[config.mk]
export PLATFORM = asap7
export DESIGN_NAME = vga_timing_gen_flat
export DESIGN_NICKNAME = d
export VERILOG_FILES = /design/src/rtl/vga_timing_gen_if.sv /design/src/rtl/vga_timing_gen.sv /design/src/flat_wrapper.sv
export SDC_FILE = /design/constraint.sdc
export NUM_CORES = 1
export LEC_CHECK = 0
export CORE_ASPECT_RATIO = 0.75
export CORE_MARGIN = 1.2
export CORE_UTILIZATION = 45
export CORNER = TC
export DETAILED_ROUTE_END_ITERATION = 8
export DONT_BUFFER_PORTS = 1
export PLACE_DENSITY = 0.61
export REMOVE_ABC_BUFFERS = 1
export SLEW_MARGIN = 40
export SYNTH_ARGS = -nofsm -noshare
export SYNTH_HDL_FRONTEND = slang
export SYNTH_SLANG_ARGS = --single-unit
[constraint.sdc]
# times in ps, capacitances in fF
create_clock -name clk -period 760 [get_ports clk]
set_input_delay 38 -clock clk [delete_from_list [all_inputs] [get_ports clk]]
set_output_delay 38 -clock clk [all_outputs]
set_load 2 [all_outputs]
[src/rtl/vga_timing_gen_if.sv]
// vga_timing_gen_if: raster outputs shared by the timing generator and the pixel layers
interface vga_timing_gen_if;
  logic [9:0] x;
  logic [9:0] y;
  logic       video_on;
  logic       hsync;
  logic       vsync;
  logic       pix_tick;
  logic       line_start;
  logic       frame_start;
  modport master (output x, y, video_on, hsync, vsync, pix_tick, line_start, frame_start);
  modport slave  (input  x, y, video_on, hsync, vsync, pix_tick, line_start, frame_start);
endinterface

[src/rtl/vga_timing_gen.sv]
// vga_timing_gen: pixel-rate divider plus h/v raster counters with aligned sync, blanking and line/frame pulses
module vga_timing_gen #(
  parameter int CLK_DIV  = 2,
  parameter int H_ACTIVE = 640,
  parameter int H_FP     = 16,
  parameter int H_SYNC   = 96,
  parameter int H_BP     = 48,
  parameter int V_ACTIVE = 480,
  parameter int V_FP     = 10,
  parameter int V_SYNC   = 2,
  parameter int V_BP     = 33,
  parameter int SYNC_POL = 0
) (
  input logic              clk,
  input logic              rst_n,
  vga_timing_gen_if.master vga
);
  localparam int         DW       = CLK_DIV > 1 ? $clog2(CLK_DIV) : 1;
  localparam logic [DW-1:0] DIV_LAST = DW'(CLK_DIV - 1);
  localparam logic [9:0] H_LAST   = 10'(H_ACTIVE + H_FP + H_SYNC + H_BP - 1);
  localparam logic [9:0] V_LAST   = 10'(V_ACTIVE + V_FP + V_SYNC + V_BP - 1);
  localparam logic [9:0] H_ACT    = 10'(H_ACTIVE);
  localparam logic [9:0] V_ACT    = 10'(V_ACTIVE);
  localparam logic [9:0] HS_ON    = 10'(H_ACTIVE + H_FP);
  localparam logic [9:0] HS_OFF   = 10'(H_ACTIVE + H_FP + H_SYNC);
  localparam logic [9:0] VS_ON    = 10'(V_ACTIVE + V_FP);
  localparam logic [9:0] VS_OFF   = 10'(V_ACTIVE + V_FP + V_SYNC);
  localparam logic       SYNC_ON  = 1'(SYNC_POL);

  logic [DW-1:0] div;
  logic          tick;
  logic          x_wrap;
  logic          y_wrap;
  logic [9:0]    x_n;
  logic [9:0]    y_n;

  // Tick is combinational so it can lead the x change by one edge; forced low in reset.
  assign tick         = rst_n && div == DIV_LAST;
  assign vga.pix_tick = tick;
  assign x_wrap       = tick && vga.x == H_LAST;
  assign y_wrap       = x_wrap && vga.y == V_LAST;
  assign x_n          = tick ? (x_wrap ? '0 : vga.x + 10'd1) : vga.x;
  assign y_n          = x_wrap ? (y_wrap ? '0 : vga.y + 10'd1) : vga.y;

  // Clock divider: free-running modulo-CLK_DIV counter.
  always_ff @(posedge clk or negedge rst_n)
    if (!rst_n) div <= '0;
    else        div <= div == DIV_LAST ? '0 : div + 1'b1;

  // Counters and all decoded outputs load from next-state values so they switch on the same edge.
  always_ff @(posedge clk or negedge rst_n)
    if (!rst_n) begin
      vga.x           <= '0;
      vga.y           <= '0;
      vga.video_on    <= 1'b0;
      vga.hsync       <= ~SYNC_ON;
      vga.vsync       <= ~SYNC_ON;
      vga.line_start  <= 1'b0;
      vga.frame_start <= 1'b0;
    end else begin
      vga.x           <= x_n;
      vga.y           <= y_n;
      vga.video_on    <= x_n < H_ACT && y_n < V_ACT;
      vga.hsync       <= (x_n >= HS_ON && x_n < HS_OFF) ? SYNC_ON : ~SYNC_ON;
      vga.vsync       <= (y_n >= VS_ON && y_n < VS_OFF) ? SYNC_ON : ~SYNC_ON;
      vga.line_start  <= x_wrap;
      vga.frame_start <= y_wrap;
    end
endmodule

[src/flat_wrapper.sv]
// flat-port wrapper written by rule: the top's interface ports become plain ports
module vga_timing_gen_flat 
#(
  parameter int CLK_DIV  = 2,
  parameter int H_ACTIVE = 640,
  parameter int H_FP     = 16,
  parameter int H_SYNC   = 96,
  parameter int H_BP     = 48,
  parameter int V_ACTIVE = 480,
  parameter int V_FP     = 10,
  parameter int V_SYNC   = 2,
  parameter int V_BP     = 33,
  parameter int SYNC_POL = 0
)
  (clk, rst_n, vga_x, vga_y, vga_video_on, vga_hsync, vga_vsync, vga_pix_tick, vga_line_start, vga_frame_start);
  vga_timing_gen_if vga_i ();
  input logic clk;
  input logic rst_n;
  output wire logic [$bits(vga_i.x)-1:0] vga_x;
  output wire logic [$bits(vga_i.y)-1:0] vga_y;
  output wire logic [$bits(vga_i.video_on)-1:0] vga_video_on;
  output wire logic [$bits(vga_i.hsync)-1:0] vga_hsync;
  output wire logic [$bits(vga_i.vsync)-1:0] vga_vsync;
  output wire logic [$bits(vga_i.pix_tick)-1:0] vga_pix_tick;
  output wire logic [$bits(vga_i.line_start)-1:0] vga_line_start;
  output wire logic [$bits(vga_i.frame_start)-1:0] vga_frame_start;
  assign vga_x = vga_i.x;
  assign vga_y = vga_i.y;
  assign vga_video_on = vga_i.video_on;
  assign vga_hsync = vga_i.hsync;
  assign vga_vsync = vga_i.vsync;
  assign vga_pix_tick = vga_i.pix_tick;
  assign vga_line_start = vga_i.line_start;
  assign vga_frame_start = vga_i.frame_start;
  vga_timing_gen #(.CLK_DIV(CLK_DIV), .H_ACTIVE(H_ACTIVE), .H_FP(H_FP), .H_SYNC(H_SYNC), .H_BP(H_BP), .V_ACTIVE(V_ACTIVE), .V_FP(V_FP), .V_SYNC(V_SYNC), .V_BP(V_BP), .SYNC_POL(SYNC_POL)) u_core (.clk(clk), .rst_n(rst_n), .vga(vga_i));
endmodule
[asap7_excerpts/config.mk]
# Some lines of asap7/config.mk
# A value set with ?= is a default, which the design's own settings replace.
export DONT_USE_CELLS          = *x1p*_ASAP7* *xp*_ASAP7*
export DONT_USE_CELLS          += SDF* ICG*
export MIN_ROUTING_LAYER       ?= M2
export MIN_CLK_ROUTING_LAYER   ?= M4
export MAX_ROUTING_LAYER       ?= M7
[asap7_excerpts/tech.lef]
# Some lines of asap7/lef/asap7_tech_1x_201209.lef
LAYER M1
  TYPE ROUTING ;
  DIRECTION VERTICAL ;
  PITCH 0.036 ;
  WIDTH 0.018 ;
END M1
LAYER M2
  TYPE ROUTING ;
  DIRECTION HORIZONTAL ;
  WIDTH 0.018 ;
  PITCH 0.045 0.036 ;
END M2
LAYER M3
  TYPE ROUTING ;
  DIRECTION VERTICAL ;
  PITCH 0.036 ;
  WIDTH 0.018 ;
END M3
LAYER M4
  TYPE ROUTING ;
  DIRECTION HORIZONTAL ;
  PITCH 0.048 ;
  WIDTH 0.024 ;
END M4
LAYER M5
  TYPE ROUTING ;
  DIRECTION VERTICAL ;
  PITCH 0.048 ;
  WIDTH 0.024 ;
END M5
LAYER M6
  TYPE ROUTING ;
  DIRECTION HORIZONTAL ;
  PITCH 0.064 ;
  WIDTH 0.032 ;
END M6
LAYER M7
  TYPE ROUTING ;
  DIRECTION VERTICAL ;
  PITCH 0.064 ;
  WIDTH 0.032 ;
  TYPE ROUTING ;
  DIRECTION VERTICAL ;
END M7
# Some lines of asap7/lef/asap7sc7p5t_28_R_1x_220121a.lef
SITE asap7sc7p5t
  CLASS CORE ;
  SIZE 0.054 BY 0.270 ;
END asap7sc7p5t
[asap7_excerpts/setRC.tcl]
# Some lines of asap7/setRC.tcl
# kohm/um and fF/um, for estimates until the routed wires are extracted.
set_layer_rc -layer M2 -resistance 4.62311E-02 -capacitance 1.84542E-01
set_layer_rc -layer M3 -resistance 3.63251E-02 -capacitance 1.53955E-01
set_layer_rc -layer M4 -resistance 2.03083E-02 -capacitance 1.89434E-01
set_layer_rc -layer M5 -resistance 1.93005E-02 -capacitance 1.71593E-01
set_layer_rc -layer M6 -resistance 1.18619E-02 -capacitance 1.76146E-01
set_layer_rc -layer M7 -resistance 1.25311E-02 -capacitance 1.47030E-01
set_wire_rc -signal -resistance 3.23151E-02 -capacitance 1.73323E-01
set_wire_rc -clock -resistance 5.13971E-02 -capacitance 1.44549E-01
[asap7_excerpts/cells.lib]
/* Excerpt of the cell library that the flow read, with its values unchanged. It holds, for a
   selection of cell families, the type with the most total area after synthesis of run 1. Some
   cells of the worst setup path after synthesis of run 1 are included. Delay tables are given for
   some arcs of that path. Of an arc's conditions, only those that set its delay on the path are
   kept. Units and nominal conditions, the same in each file, are given once. Other cells,
   attributes and tables are omitted. */
/* asap7/lib/NLDM/asap7sc7p5t_AO_RVT_TT_nldm_211120.lib.gz */
library (asap7sc7p5t_AO_RVT_TT_nldm_211120) {
  delay_model : table_lookup;
  capacitive_load_unit (1,ff);
  leakage_power_unit : "1pW";
  time_unit : "1ps";
  voltage_unit : "1V";
  nom_temperature : 25;
  nom_voltage : 0.7;
  operating_conditions (PVT_0P7V_25C) {
    process : 1;
    temperature : 25;
    voltage : 0.7;
  }
  lu_table_template (delay_template_7x7_x1) {
    variable_1 : input_net_transition;
    variable_2 : total_output_net_capacitance;
  }
  cell (AO221x1_ASAP7_75t_R) {
    area : 0.1458;
    pin (Y) {
      direction : output;
      function : "(A1 * A2) + (B1 * B2) + (C)";
      timing () {
        related_pin : "A2";
        timing_sense : positive_unate;
        timing_type : combinational;
        when : "(A1 * B1 * !B2 * !C)";
        cell_fall (delay_template_7x7_x1) {
          index_1 ("5, 10, 20, 40, 80, 160, 320");
          index_2 ("0.72, 1.44, 2.88, 5.76, 11.52, 23.04, 46.08");
          values ( \
            "29.4369, 33.0056, 38.9583, 49.2764, 68.417, 105.92, 180.633", \
            "30.7324, 34.3262, 40.2662, 50.5874, 69.7405, 107.228, 181.943", \
            "32.96, 36.5586, 42.5101, 52.8192, 71.9826, 109.478, 184.189", \
            "36.8443, 40.4554, 46.4079, 56.742, 75.904, 113.389, 188.104", \
            "42.5604, 46.3394, 52.4755, 62.9746, 82.2067, 119.742, 194.447", \
            "50.7205, 54.7259, 61.1414, 71.9487, 91.3744, 129.072, 203.753", \
            "61.9792, 66.3897, 73.3545, 84.6073, 104.347, 142.064, 216.844" \
          );
        }
      }
    }
    pin (A1) {
      direction : input;
      capacitance : 0.47191;
    }
    pin (A2) {
      direction : input;
      capacitance : 0.437606;
    }
    pin (B1) {
      direction : input;
      capacitance : 0.517836;
    }
    pin (B2) {
      direction : input;
      capacitance : 0.484954;
    }
    pin (C) {
      direction : input;
      capacitance : 0.481658;
    }
  }
}
/* asap7/lib/NLDM/asap7sc7p5t_INVBUF_RVT_TT_nldm_220122.lib.gz */
library (asap7sc7p5t_INVBUF_RVT_TT_nldm_211120) {
  cell (INVx1_ASAP7_75t_R) {
    area : 0.04374;
    leakage_power () {
      value : 51.1588;
    }
    pin (Y) {
      direction : output;
      function : "!A";
    }
    pin (A) {
      direction : input;
      capacitance : 0.619928;
    }
  }
}
/* asap7/lib/NLDM/asap7sc7p5t_SEQ_RVT_TT_nldm_220123.lib */
library (asap7sc7p5t_SEQ_RVT_TT_nldm_220123) {
  cell (DFFASRHQNx1_ASAP7_75t_R) {
    area : 0.37908;
    leakage_power () {
      value : 288.555;
    }
    pin (QN) {
      direction : output;
      function : "IQN";
    }
    pin (CLK) {
      direction : input;
      capacitance : 0.462899;
    }
    pin (D) {
      direction : input;
      capacitance : 0.561679;
    }
    pin (RESETN) {
      direction : input;
      capacitance : 0.73979;
    }
    pin (SETN) {
      direction : input;
      capacitance : 1.07945;
    }
    ff (IQN,IQNN) {
      clear : "!SETN";
      clocked_on : "CLK";
      next_state : "!D";
      preset : "!RESETN";
    }
  }
}
/* asap7/lib/NLDM/asap7sc7p5t_SIMPLE_RVT_TT_nldm_211120.lib.gz */
library (asap7sc7p5t_SIMPLE_RVT_TT_nldm_211120) {
  lu_table_template (delay_template_7x7_x1) {
    variable_1 : input_net_transition;
    variable_2 : total_output_net_capacitance;
  }
  cell (OR3x1_ASAP7_75t_R) {
    area : 0.08748;
    leakage_power () {
      value : 98.7865;
    }
    pin (Y) {
      direction : output;
      function : "(A) + (B) + (C)";
    }
    pin (A) {
      direction : input;
      capacitance : 0.591509;
    }
    pin (B) {
      direction : input;
      capacitance : 0.553062;
    }
    pin (C) {
      direction : input;
      capacitance : 0.553348;
    }
  }
  cell (OR5x2_ASAP7_75t_R) {
    area : 0.13122;
    pin (Y) {
      direction : output;
      function : "(A) + (B) + (C) + (D) + (E)";
      timing () {
        related_pin : "C";
        timing_sense : positive_unate;
        timing_type : combinational;
        cell_fall (delay_template_7x7_x1) {
          index_1 ("5, 10, 20, 40, 80, 160, 320");
          index_2 ("1.44, 2.88, 5.76, 11.52, 23.04, 46.08, 92.16");
          values ( \
            "53.2552, 58.4518, 66.5932, 79.506, 101.259, 140.421, 215.876", \
            "54.3996, 59.6057, 67.7234, 80.67, 102.407, 141.558, 217.028", \
            "56.4595, 61.6536, 69.7851, 82.7386, 104.453, 143.644, 219.075", \
            "60.275, 65.476, 73.6096, 86.5633, 108.294, 147.463, 222.909", \
            "67.45, 72.6441, 80.8973, 93.8941, 115.574, 154.689, 230.117", \
            "78.4742, 83.9434, 92.4244, 105.734, 127.87, 167.446, 242.964", \
            "95.5732, 101.402, 110.337, 124.062, 146.589, 186.541, 262.612" \
          );
        }
      }
    }
    pin (A) {
      direction : input;
      capacitance : 0.517105;
    }
    pin (B) {
      direction : input;
      capacitance : 0.469478;
    }
    pin (C) {
      direction : input;
      capacitance : 0.467634;
    }
    pin (D) {
      direction : input;
      capacitance : 0.469152;
    }
    pin (E) {
      direction : input;
      capacitance : 0.506193;
    }
  }
  cell (XNOR2x2_ASAP7_75t_R) {
    area : 0.16038;
    leakage_power () {
      value : 236.537;
    }
    pin (Y) {
      direction : output;
      function : "(A * B) + (!A * !B)";
    }
    pin (A) {
      direction : input;
      capacitance : 0.972655;
    }
    pin (B) {
      direction : input;
      capacitance : 0.940348;
    }
  }
}
Word level (Yosys, flattened, before mapping):

Index checks and enable logic that the tools add are counted.

* register bits after elaboration: 26

* equal/unequal tests: 2
* reductions and logical operators: 6
* mux-type cells: 7
* magnitude comparators: 6
* add/sub/neg operators: 3

Operators by type and width (number)
* $mux 10: 4
* $add 10x1->10 const B: 2
* $eq 10x10->1 const B: 2
* $lt 10x10->1 const B: 2
* $lt 10x9->1 const B: 2
* $ge 10x10->1 const B: 1
* $ge 10x9->1 const B: 1
* $logic_and 1x1->1: 6
* $mux 1: 3
* $add 1x1->1 const B: 1

Depth between registers and ports, before layout:

Gate-level depths: netlist of run 1.

* depth after elaboration: 8
* gate-level depth with buffers: 6
* gate-level depth less buffers: 6

Worst setup path before layout of run 1:

OpenSTA, ideal clock, no wires.

* path type: register to register
* start: reg u_core.vga.x[2] (netlist name)
* end: reg u_core.vga.vsync (netlist name)
* buffers on the path: 1
* slack: 441.5 ps
* data arrival time: 310.4 ps
* stages on the path, launching flop included: 7
* path through: DFFASRHQNx1 -> OR2x2 -> OR5x1 -> BUFx3 -> OR5x1 -> AO221x1 -> OR5x2

* word-level cells in the longest chain between the ends: 8
* elaborated cells on any way between the ends: 9

Ends and longest elaborated chain
* $eq 10x10->1 *: RTL line vga_timing_gen.sv:40 `assign x_wrap = tick && vga.x == H_LAST;`
* $logic_and 1x1->1 *: RTL line vga_timing_gen.sv:40
* $logic_and 1x1->1: RTL line vga_timing_gen.sv:41 `assign y_wrap = x_wrap && vga.y == V_LAST;`
* $mux 10: RTL line vga_timing_gen.sv:43 `assign y_n = x_wrap ? (y_wrap ? '0 : vga.y + 10'd1) : vga.y;`
* $mux 10 *: RTL line vga_timing_gen.sv:43
* $ge 10x9->1 or $lt 10x9->1 (tied branches): RTL line vga_timing_gen.sv:65 `vga.vsync <= (y_n >= VS_ON && y_n < VS_OFF) ? SYNC_ON : ~SYNC_ON;`
* $logic_and 1x1->1 *: RTL line vga_timing_gen.sv:65
* $mux 1 *: RTL line vga_timing_gen.sv:65

Every way passes the cells marked *; elsewhere a longest branch is shown, timed or not.

Final worst setup path of run 1:

* start: reg u_core.vga.x[3] (netlist name)
* end: reg u_core.vga.vsync (netlist name)

* word-level cells in the longest chain between the ends: 8
* elaborated cells on any way between the ends: 9

Ends and longest elaborated chain (RTL line)
* $eq 10x10->1 *: vga_timing_gen.sv:40
* $logic_and 1x1->1 *: vga_timing_gen.sv:40
* $logic_and 1x1->1: vga_timing_gen.sv:41
* $mux 10: vga_timing_gen.sv:43
* $mux 10 *: vga_timing_gen.sv:43
* $ge 10x9->1 or $lt 10x9->1 (tied branches): vga_timing_gen.sv:65
* $logic_and 1x1->1 *: vga_timing_gen.sv:65
* $mux 1 *: vga_timing_gen.sv:65

Marks and branches as above.

The excerpt's cells in the synthesized netlist of run 1:

Instances and area
* DFFASRHQNx1: number 26, area of all instances 9.856 µm²
* XNOR2x2: number 10, area of all instances 1.604 µm²
* INVx1: number 34, area of all instances 1.487 µm²
* OR3x1: number 10, area of all instances 0.875 µm²
* AO221x1: number 1, area of all instances 0.146 µm²
* OR5x2: number 1, area of all instances 0.131 µm²
* types not in the excerpt (19): number 59, area of all instances 6.094 µm²
* all cells: number 141, area of all instances 20.193 µm²

Cell delays on the worst setup path before layout of run 1:

OpenSTA, ideal clock, no wires.

* path type: register to register
* clock arrival at the launching flip-flop: 0.0 ps

Arcs
* DFFASRHQNx1: arc CLK->QN, edge in and out rise->fall, slew at the input 0.0 ps, load 4.07 fF, arc delay 71.0 ps
* OR2x2: arc B->Y, edge in and out fall->fall, slew at the input 45.7 ps, load 1.07 fF, arc delay 33.6 ps
* OR5x1: arc E->Y, edge in and out fall->fall, slew at the input 11.1 ps, load 0.63 fF, arc delay 46.2 ps
* BUFx3: arc A->Y, edge in and out fall->fall, slew at the input 15.8 ps, load 4.73 fF, arc delay 25.1 ps
* OR5x1: arc E->Y, edge in and out fall->fall, slew at the input 15.3 ps, load 0.83 fF, arc delay 48.2 ps
* AO221x1: arc A2->Y, edge in and out fall->fall, slew at the input 17.2 ps, load 1.09 fF, arc delay 34.2 ps
* OR5x2: arc C->Y, edge in and out fall->fall, slew at the input 14.8 ps, load 0.56 fF, arc delay 52.2 ps

* data arrival time: 310.4 ps
* data required time: 751.9 ps
* slack: 441.5 ps

==> metrics.txt, run 1 <==
chip height 8.20 um; die width 10.1 um; Mapped Area 20.2 sq um; CP max FO 7; Critical path buffers and inverters 0; core area 41.4 sq um; root buffer cell BUFx2; DP Worst Slack approximately 430 ps; Top-Level Pins 28; DR iter-0 viols 22; Clk pin slew, worst setup/hold paths 42 ps; Clk Latency, worst-skew pair 50 ps; clock share of power 15.9%; Max Cap Viol 0; Seq/Total Area, Yosys just under 50%; Syn-to-layout area delta 13.0%; Synth Register Bits 26; Critical Path RT 811 ps; TritonCTS clock tree done; delay-heaviest family, CP simple AND/OR/NAND/NOR gates; largest net degree at the start of global routing 27; Least-Margin Pin Slew 115 ps; remaining global-route overflow 0; crit-path max cell delay roughly 87 ps; pins over their slew limit 0; Distinct cells, synth 25; share of cells above drive strength 1 19.4%; wl on M2 150 um; post-layout min period 338 ps; syn_area_per_cell 0.143 sq um; Final Hold Viols 0; Sw Pwr 0.0503 mW; Critical Path Slowest Stage Cell DFFASRHQNx1; Synth Warn # 1; status completed; Critical Path AT 389 ps; Rel. slew slack 64.0%; vias in the first global route between 1000 and 1500; full die area 83.1 sq um; clock skew 4.68 ps; first-pass GRT wire length 599 um; nets 173; via count 1351; switching share of power 40.1%; TritonCTS Buffers 3; M4 wire len 59 um; n_diodes 0; Static Leak around 14 nW; internal power 0.0751 mW; Comb pwr share 36.5%; PD cells 5500 nW/um^2; RSZ-0062 raised after global routing no; crit start category flop; Detailed Route WL 382 um; vias per cell 6.43; effective utilization at floorplan 48.8%; Hold WC Path Type input port to flop; Worst Slack Setup Final approximately 420 ps; crit path cell chain OR2x2 -> OR5x1 -> OR5x1 -> AO221x1 -> OR5x2; DR WL/cell 1.82 um; cell count after synthesis 141; FMAX 2960 MHz; fin crit share between 40% and 50%; cell row count 20; GRT Overall Usage 5.61%; Max H-tree Level 1; worst vdd ir 1.27 mV; Sink Count 26; sequential share of power between 40% and 50%; DR WL M3 160 um; Final HPWL DP 298 um; Crit Path Class flop to flop; Buffers on Ports 0; Total Power 0.125 mW; router iterations before antenna repair 4; postcts setup bufs 0; Final Setup Violations 0; crit path capture type flop; DRT antenna net count 0; # DRC 0; CTS Buffer Depth 2; GP Congestion 0.547; setup_tns 0 ps; most frequent CP cell OR5x1
-- worst reg2reg max path, stage delays in order (launching register included) --
cell	delay, ps
DFFASRHQNx1	87
OR2x2	35
OR5x1	72
OR5x1	56
AO221x1	36
OR5x2	53
-- routing by layer --
metal,global-route usage [%],share of wire [%],up-vias
M6,0,0,0
M4,3.11,15,17
M1,-,-,502
M7,0,0,-
M2,14.1,39,727
M5,0.871,2.9,0
M3,9.61,42,105
-- timing repair --
item / in CTS / in global routing
hold endpoints to repair: 26 / 0
resized for setup: 0 / 0
hold buffers: 2 / 0
-- synthesized netlist by cell type --
cell         count  area share, %
OAI21x1          1           0.58
OR5x2            1           0.65
XNOR2x2         10            7.9
AO221x1          1           0.72
AND3x1           5            2.2
AO21x1           2           0.87
OA31x2           2            2.2
NAND2x1          3            1.3
INVx1           34            7.4
AND2x2           6            2.6
OR3x1           10            4.3
OR4x1            7            3.5
TIEHIx1          1           0.22
DFFASRHQNx1     26             49
NOR3x1           2            1.6
AOI21x1          1           0.58
NOR2x1           7            3.0
BUFx3            2           0.87
OA21x2           3            1.5
OR4x2            1           0.58
AND4x1           3            1.5
AND5x1           6            3.5
OR2x2            3            1.3
OR5x1            3            1.7
OA211x2          1           0.58
-- power by group through the flow --
stage          registers (mW)  logic (mW)  clock network, mW
2_1_floorplan          0.0591      0.0404                  0
3_3_place_gp           0.0605      0.0446                  0
3_5_place_dp           0.0610      0.0448                  0
4_1_cts                0.0596      0.0459             0.0204
5_1_grt                0.0605      0.0481             0.0215
6_report               0.0596      0.0458             0.0200
-- worst paths after layout --
kind                                 startpoint                to  slack [ps]  cells after the start
worst min-delay path                      rst_n   u_core.vga.x[1]           5                      2
max in group asynchronous                 rst_n  u_core.vga.hsync         686                      2
worst max-delay path            u_core.vga.x[3]  u_core.vga.vsync         422                      5
worst max register to register  u_core.vga.x[3]  u_core.vga.vsync         422                      5
min in group asynchronous                 rst_n   u_core.vga.x[2]          14                      2
worst min register to register       u_core.div        u_core.div          61                      0
-- cell families (layout without fill, tap and decap cells) --
| group | after synthesis | after routing | share of synthesized area (%) |
|---|---|---|---|
| AO/OA/AOI/OAI | 11 | 11 | 7.00 |
| other | 1 | 26 | 0.217 |
| XOR/XNOR | 10 | 10 | 7.94 |
| buffers and inverters | 36 | 40 | 8.23 |
| AND/OR/NAND/NOR | 57 | 57 | 27.8 |
| flip-flops | 26 | 26 | 48.8 |
-- state kept, by name, indices dropped and copies added (netlist names) --
name	count
u_core.vga.frame_start	1
u_core.vga.y	10
u_core.vga.video_on	1
u_core.vga.x	10
u_core.vga.line_start	1
u_core.vga.vsync	1
u_core.div	1
u_core.vga.hsync	1
-- cells in the final DEF, fill, tap and decap left out, types with 6 or more instances in the layout --
cell type,n
INVx1,34
DFFASRHQNx1,26
TIEHIx1,26
XNOR2x2,10
OR3x1,10
OR4x1,7
NOR2x1,7
AND2x2,6
AND5x1,6
-- per-stage QoR --
step                util (%)  area (sq um)  std cells  hold slack (ps)
floorplan                  -          21.1        164             11.3
global placement        53.8          22.3        204             16.6
detailed placement      53.8          22.3        204             16.7
CTS                     55.1          22.8        210             4.14
global route            55.1          22.8        210             1.93
finish                  55.1          22.8        210             4.85
-- final cells by class --
type | count | area (sq um)
sequential | 26 | 9.86
multi-input combinational | 78 | 8.63
tie | 26 | 1.14
inverter | 34 | 1.49
clock buffer | 4 | 0.394
timing repair buffer | 2 | 0.146
fill | 221 | 18.6
tap | 40 | 1.17
Note: power is estimated with default switching activity, not from simulation.
==> run 2: changes to the inputs <==
Clock period 760 ps to 330 ps, I/O delays scaled along.
==> metrics.txt, run 2 (synthesis gave the netlist of run 1 again) <==
status completed; worst vdd ir 3.38 mV (+170%); Comb pwr share 44.7% (+8.2 points); DP Worst Slack 26.2 ps (-402 ps); RSZ-0062 raised after global routing no; FMAX 3190 MHz (+8.0%); PD cells 12800 nW/um^2 (+130%); most common cell after layout, fill and taps aside INVx1; share of cells above drive strength 1 24.7% (+5.3 points); placed cell area 23.1 sq um (+3.5%); postcts setup bufs 0 (unchanged); switching share of power 38.8% (-1.3 points); DR WL/cell 1.78 um (-1.9%); CTS Buffer Depth 2 (unchanged); Clk Latency, worst-skew pair 50 ps (about the same); Max H-tree Level 1 (unchanged); remaining global-route overflow 0 (unchanged); core area 41.4 sq um (unchanged); DRT antenna net count 0 (unchanged); Sink Count 26 (unchanged); sequential share of power 40.3% (-7.2 points); vias in the first global route 1245 (+5.0%); Syn-to-layout area delta 18.0%; M4 wire len 56 um (-5.1%); DR WL M3 166 um (+3.8%); Final HPWL DP 301 um (+1.1%); utilization after layout 57.5% (+2.4 points); # fillers 232 (+5.0%); post-layout min period 313 ps (-25.0 ps); full die area 83.1 sq um (unchanged); Top-Level Pins 28 (unchanged); wl on M2 160 um (+6.7%); clock skew 4.54 ps (-0.139 ps); Static Leak 15.6 nW (+9.8%); most frequent cells in the layout INVx1 (34), DFFASRHQNx1 (26), TIEHIx1 (26); post_cts resized 0 (unchanged); vias per cell 6.30 (-2.1%); CP max FO 4 (-3); Hold WC Path Type input port to async pin; via count 1398 (+3.5%); Final Setup Violations 0 (unchanged); Clk pin slew, worst setup/hold paths 41 ps (about the same); Crit Path Class flop to flop; clock share of power 15.0% (-0.9 points); biggest regs u_core.vga.x (10), u_core.vga.y (10); crit path capture type flop; GRT Overall Usage 5.89% (+0.28 points); Detailed Route WL 396 um (+3.7%); Critical Path AT 359 ps (-30 ps); cell row count 20 (unchanged); Critical Path RT 376 ps (-434 ps); TritonCTS Buffers 3 (unchanged); die width 10.1 um (unchanged); pins over their slew limit 0 (unchanged); Sw Pwr 0.119 mW (+140%); largest net degree at the start of global routing 25 (-7.4%); internal power 0.187 mW (+150%); Final Hold Slack 4.84 ps (-0.0130 ps); Rel. slew slack 68.2% (+4.2 points); effective utilization at floorplan 48.8% (unchanged); Worst Slack Setup Final 17.0 ps (-405 ps); Finished Cell Area 23.8 sq um (+4.4%); fin crit share 94.9% (+50 points); setup_tns 0 ps (unchanged); multi-input logic area 8.63 sq um (unchanged); first-pass GRT wire length 624 um (+4.2%); register area 9.86 sq um (unchanged); chip height 8.20 um (unchanged); GP Congestion 0.558 (+2.0%); Buffers on Ports 0 (unchanged); n_diodes 0 (unchanged); Least-Margin Pin Slew 102 ps (-13.3 ps); # DRC 0 (unchanged); root buffer cell BUFx2; Max Cap Viol 0 (unchanged); DR iter-0 viols 26 (+18%); crit start category flop; nets 185 (+6.9%); Final Hold Viols 0 (unchanged); router iterations before antenna repair 3 (-1); TritonCTS clock tree done
## run 2: changes by cell type in the layout (fill, tap and decap cells not counted)
cell,previous run,this run
BUFx3,0,9
BUFx2,5,8
## run 2: metal layers
metal	up-vias	share of wire, %	GRT usage (%)
M7	-	0	0
M6	0	0	0
M5	0	3.0	0.923
M4	15	14	3.01
M3	93	42	9.80
M2	764	40	15.4
M1	526	-	-
## run 2: final timing paths
path / start / depth (start not counted) / slack, ps / end
worst max-delay path: u_core.vga.x[0] / 5 / 17 / u_core.vga.vsync
min in group clk: rst_n / 3 / 15 / u_core.vga.x[5]
worst min register to register: u_core.div / 0 / 57 / u_core.div
worst max register to register: u_core.vga.x[0] / 5 / 17 / u_core.vga.vsync
max in group asynchronous: rst_n / 5 / 245 / u_core.vga.x[3]
worst min-delay path: rst_n / 4 / 5 / u_core.vga.hsync
## run 2: metrics by stage
stage | total power [mW] | cells
after floorplan | 0.229 | 164
final | 0.306 | 222
after global routing | 0.318 | 222
after global placement | 0.259 | 213
after CTS | 0.307 | 222
after detailed placement | 0.260 | 213
## run 2: power by group through the flow
| stage | registers [mW] | logic, mW | clock network [mW] |
|---|---|---|---|
| 2_1_floorplan | 0.136 | 0.0930 | 0 |
| 3_3_place_gp | 0.126 | 0.133 | 0 |
| 3_5_place_dp | 0.127 | 0.133 | 0 |
| 4_1_cts | 0.123 | 0.137 | 0.0469 |
| 5_1_grt | 0.125 | 0.144 | 0.0491 |
| 6_report | 0.123 | 0.137 | 0.0458 |
## run 2: worst max-delay path: stages, from the launching register on
cell         delay (ps)
DFFASRHQNx1          75
OR2x2                34
OR5x1                59
OR5x1                52
AO221x1              36
OR5x2                53
## run 2: area by class of cell
class	instances	share of cell area (%)
Sequential cell	26	41.4
Multi-Input combinational cell	78	36.2
Inverter	34	6.24
Tap cell	40	4.90
Timing Repair Buffer	14	4.83
Tie cell	26	4.77
Clock buffer	4	1.65
## run 2: repair_timing
action,in CTS,in global routing
hold buffers,5,0
setup endpoints to repair,0,0
endpoints found under the hold margin,28,0
==> run 3: changes to the inputs <==
Clock period 330 ps to 405 ps, I/O delays scaled along.
==> metrics.txt, run 3 (synthesis gave the netlist of run 1 again) <==
status completed; DRT antenna net count 0 (unchanged); RSZ-0062 raised after global routing no; chip height 8.20 um (unchanged); Buffers on Ports 0 (unchanged); Max Cap Viol 0 (unchanged); postcts setup bufs 0 (unchanged); GP Congestion 0.547 (-1.9%); effective utilization at floorplan 48.8% (unchanged); crit start category flop; Sw Pwr 0.0946 mW (-20%); vias per cell 6.54 (+3.9%); TritonCTS Buffers 3 (unchanged); Final Setup Violations 0 (unchanged); internal power 0.141 mW (-25%); most frequent cells in the layout INVx1 (34), DFFASRHQNx1 (26), TIEHIx1 (26); Sink Count 26 (unchanged); Crit Path Class flop to flop; via count 1387 (-0.79%); # DRC 0 (unchanged); worst setup path endpoint u_core.vga.vsync; # fillers 222 (-4.3%); clock skew 6.37 ps (+1.83 ps); Max H-tree Level 1 (unchanged); router iterations before antenna repair 4 (+1); Critical Path AT 391 ps (+32 ps); remaining global-route overflow 0 (unchanged); utilization after layout 55.5% (-2.1 points); R2R Path End u_core.vga.vsync; largest net degree at the start of global routing 27 (+8.0%); root buffer cell BUFx2; register area 9.86 sq um (unchanged); Final Hold Viols 0 (unchanged); share of cells above drive strength 1 20.3% (-4.4 points); Total Power 0.236 mW (-23%); Comb pwr share 36.6% (-8.1 points); Critical Path RT 458 ps (+82 ps); fin crit share 83.5% (-11 points); vias in the first global route 1256 (+0.88%); setup_tns 0 ps (unchanged); GRT Overall Usage 5.79% (-0.10 points); clock share of power 16.0% (+1.0 points); Least-Margin Pin Slew 112 ps (+10.5 ps); M4 wire len 47 um (-16%); nets 175 (-5.4%); PD cells 10300 nW/um^2 (-20%); Hold WC Path Type input port to flop; most common cell after layout, fill and taps aside INVx1; depth of the most critical reg-to-reg path 5 (unchanged); sequential share of power 47.4% (+7.1 points); worst vdd ir 2.32 mV (-31%); CP max FO 7 (+3); first-pass GRT wire length 621 um (-0.48%); multi-input logic area 8.63 sq um (unchanged); post-layout min period 338 ps (+25.2 ps); Detailed Route WL 389 um (-1.8%); CTS Buffer Depth 2 (unchanged); full die area 83.1 sq um (unchanged); n_diodes 0 (unchanged); TritonCTS clock tree done; Static Leak 14.3 nW (-8.0%); FMAX 2960 MHz (-7.5%); Clk pin slew, worst setup/hold paths 44 ps (+4 ps); cell row count 20 (unchanged); switching share of power 40.1% (+1.3 points); CP Launch Point u_core.vga.x[3]; post_cts resized 0 (unchanged); Syn-to-layout area delta 13.7%; pins over their slew limit 0 (unchanged); DR iter-0 viols 16 (-38%); DR WL M3 174 um (+4.8%); R2R Setup Slk 67 ps (+50 ps); wl on M2 158 um (-1.3%); crit path capture type flop; biggest regs u_core.vga.x (10), u_core.vga.y (10); Clk Latency, worst-skew pair 51 ps (+2 ps); DR WL/cell 1.83 um (+2.9%); Rel. slew slack 64.9% (-3.3 points); core area 41.4 sq um (unchanged); Final HPWL DP 295 um (-2.0%); Top-Level Pins 28 (unchanged); die width 10.1 um (unchanged); reg2reg start u_core.vga.x[3]
## run 3: area by class of cell
type | count | share of cell area, %
Inverter | 34 | 6.48
Clock buffer | 4 | 1.71
Multi-Input combinational cell | 78 | 37.6
Tie cell | 26 | 4.95
Tap cell | 40 | 5.08
Sequential cell | 26 | 42.9
Timing Repair Buffer | 4 | 1.27
## run 3: routing by layer
metal  vias up  global-route usage (%)  part of all wire [%]
M2         783                    13.8                    41
M3          85                    11.0                    45
M4          13                    2.96                    12
M1         506                       -                     -
M7           -                       0                     0
M6           0                       0                     0
M5           0                   0.513                   1.8
## run 3: critical path: stages, from the launching register on
cell and delay, ps:
DFFASRHQNx1 88, OR2x2 34, OR5x1 71, OR5x1 56, AO221x1 36, OR5x2 53
## run 3: repair_timing
item,4_1_cts,5_1_grt
endpoints found under the setup margin,0,0
hold endpoints to repair,27,0
hold buffers,4,0
## run 3: how the worst min path moves through the flow
stage                              to  cells after the start  slack, ps  startpoint
2_1_floorplan        u_core.vga.hsync                      0         -6       rst_n
3_3_place_gp         u_core.vga.vsync                      0         -1       rst_n
3_5_place_dp         u_core.vga.vsync                      0         -1       rst_n
4_1_cts        u_core.vga.frame_start                      4          3       rst_n
5_1_grt        u_core.vga.frame_start                      4          6       rst_n
6_report       u_core.vga.frame_start                      4          5       rst_n
## run 3: power by group through the flow
stage          Clock (mW)  Sequential [mW]  Combinational [mW]
2_1_floorplan           0            0.111              0.0758
3_3_place_gp            0            0.114              0.0837
3_5_place_dp            0            0.114              0.0840
4_1_cts            0.0383            0.112              0.0866
5_1_grt            0.0403            0.114              0.0908
6_report           0.0378            0.112              0.0863
## run 3: through the flow
step / cell area (sq um) / instances / hold slack [ps] / worst slack, ps
after floorplan: 21.1 / 164 / -6.42 / 87.0
after global placement: 22.3 / 204 / -1.14 / 79.2
after detailed placement: 22.3 / 204 / -1.17 / 72.5
after CTS: 23.0 / 212 / 2.51 / 68.7
after global routing: 23.0 / 212 / 6.30 / 61.0
final: 23.0 / 212 / 4.64 / 66.8
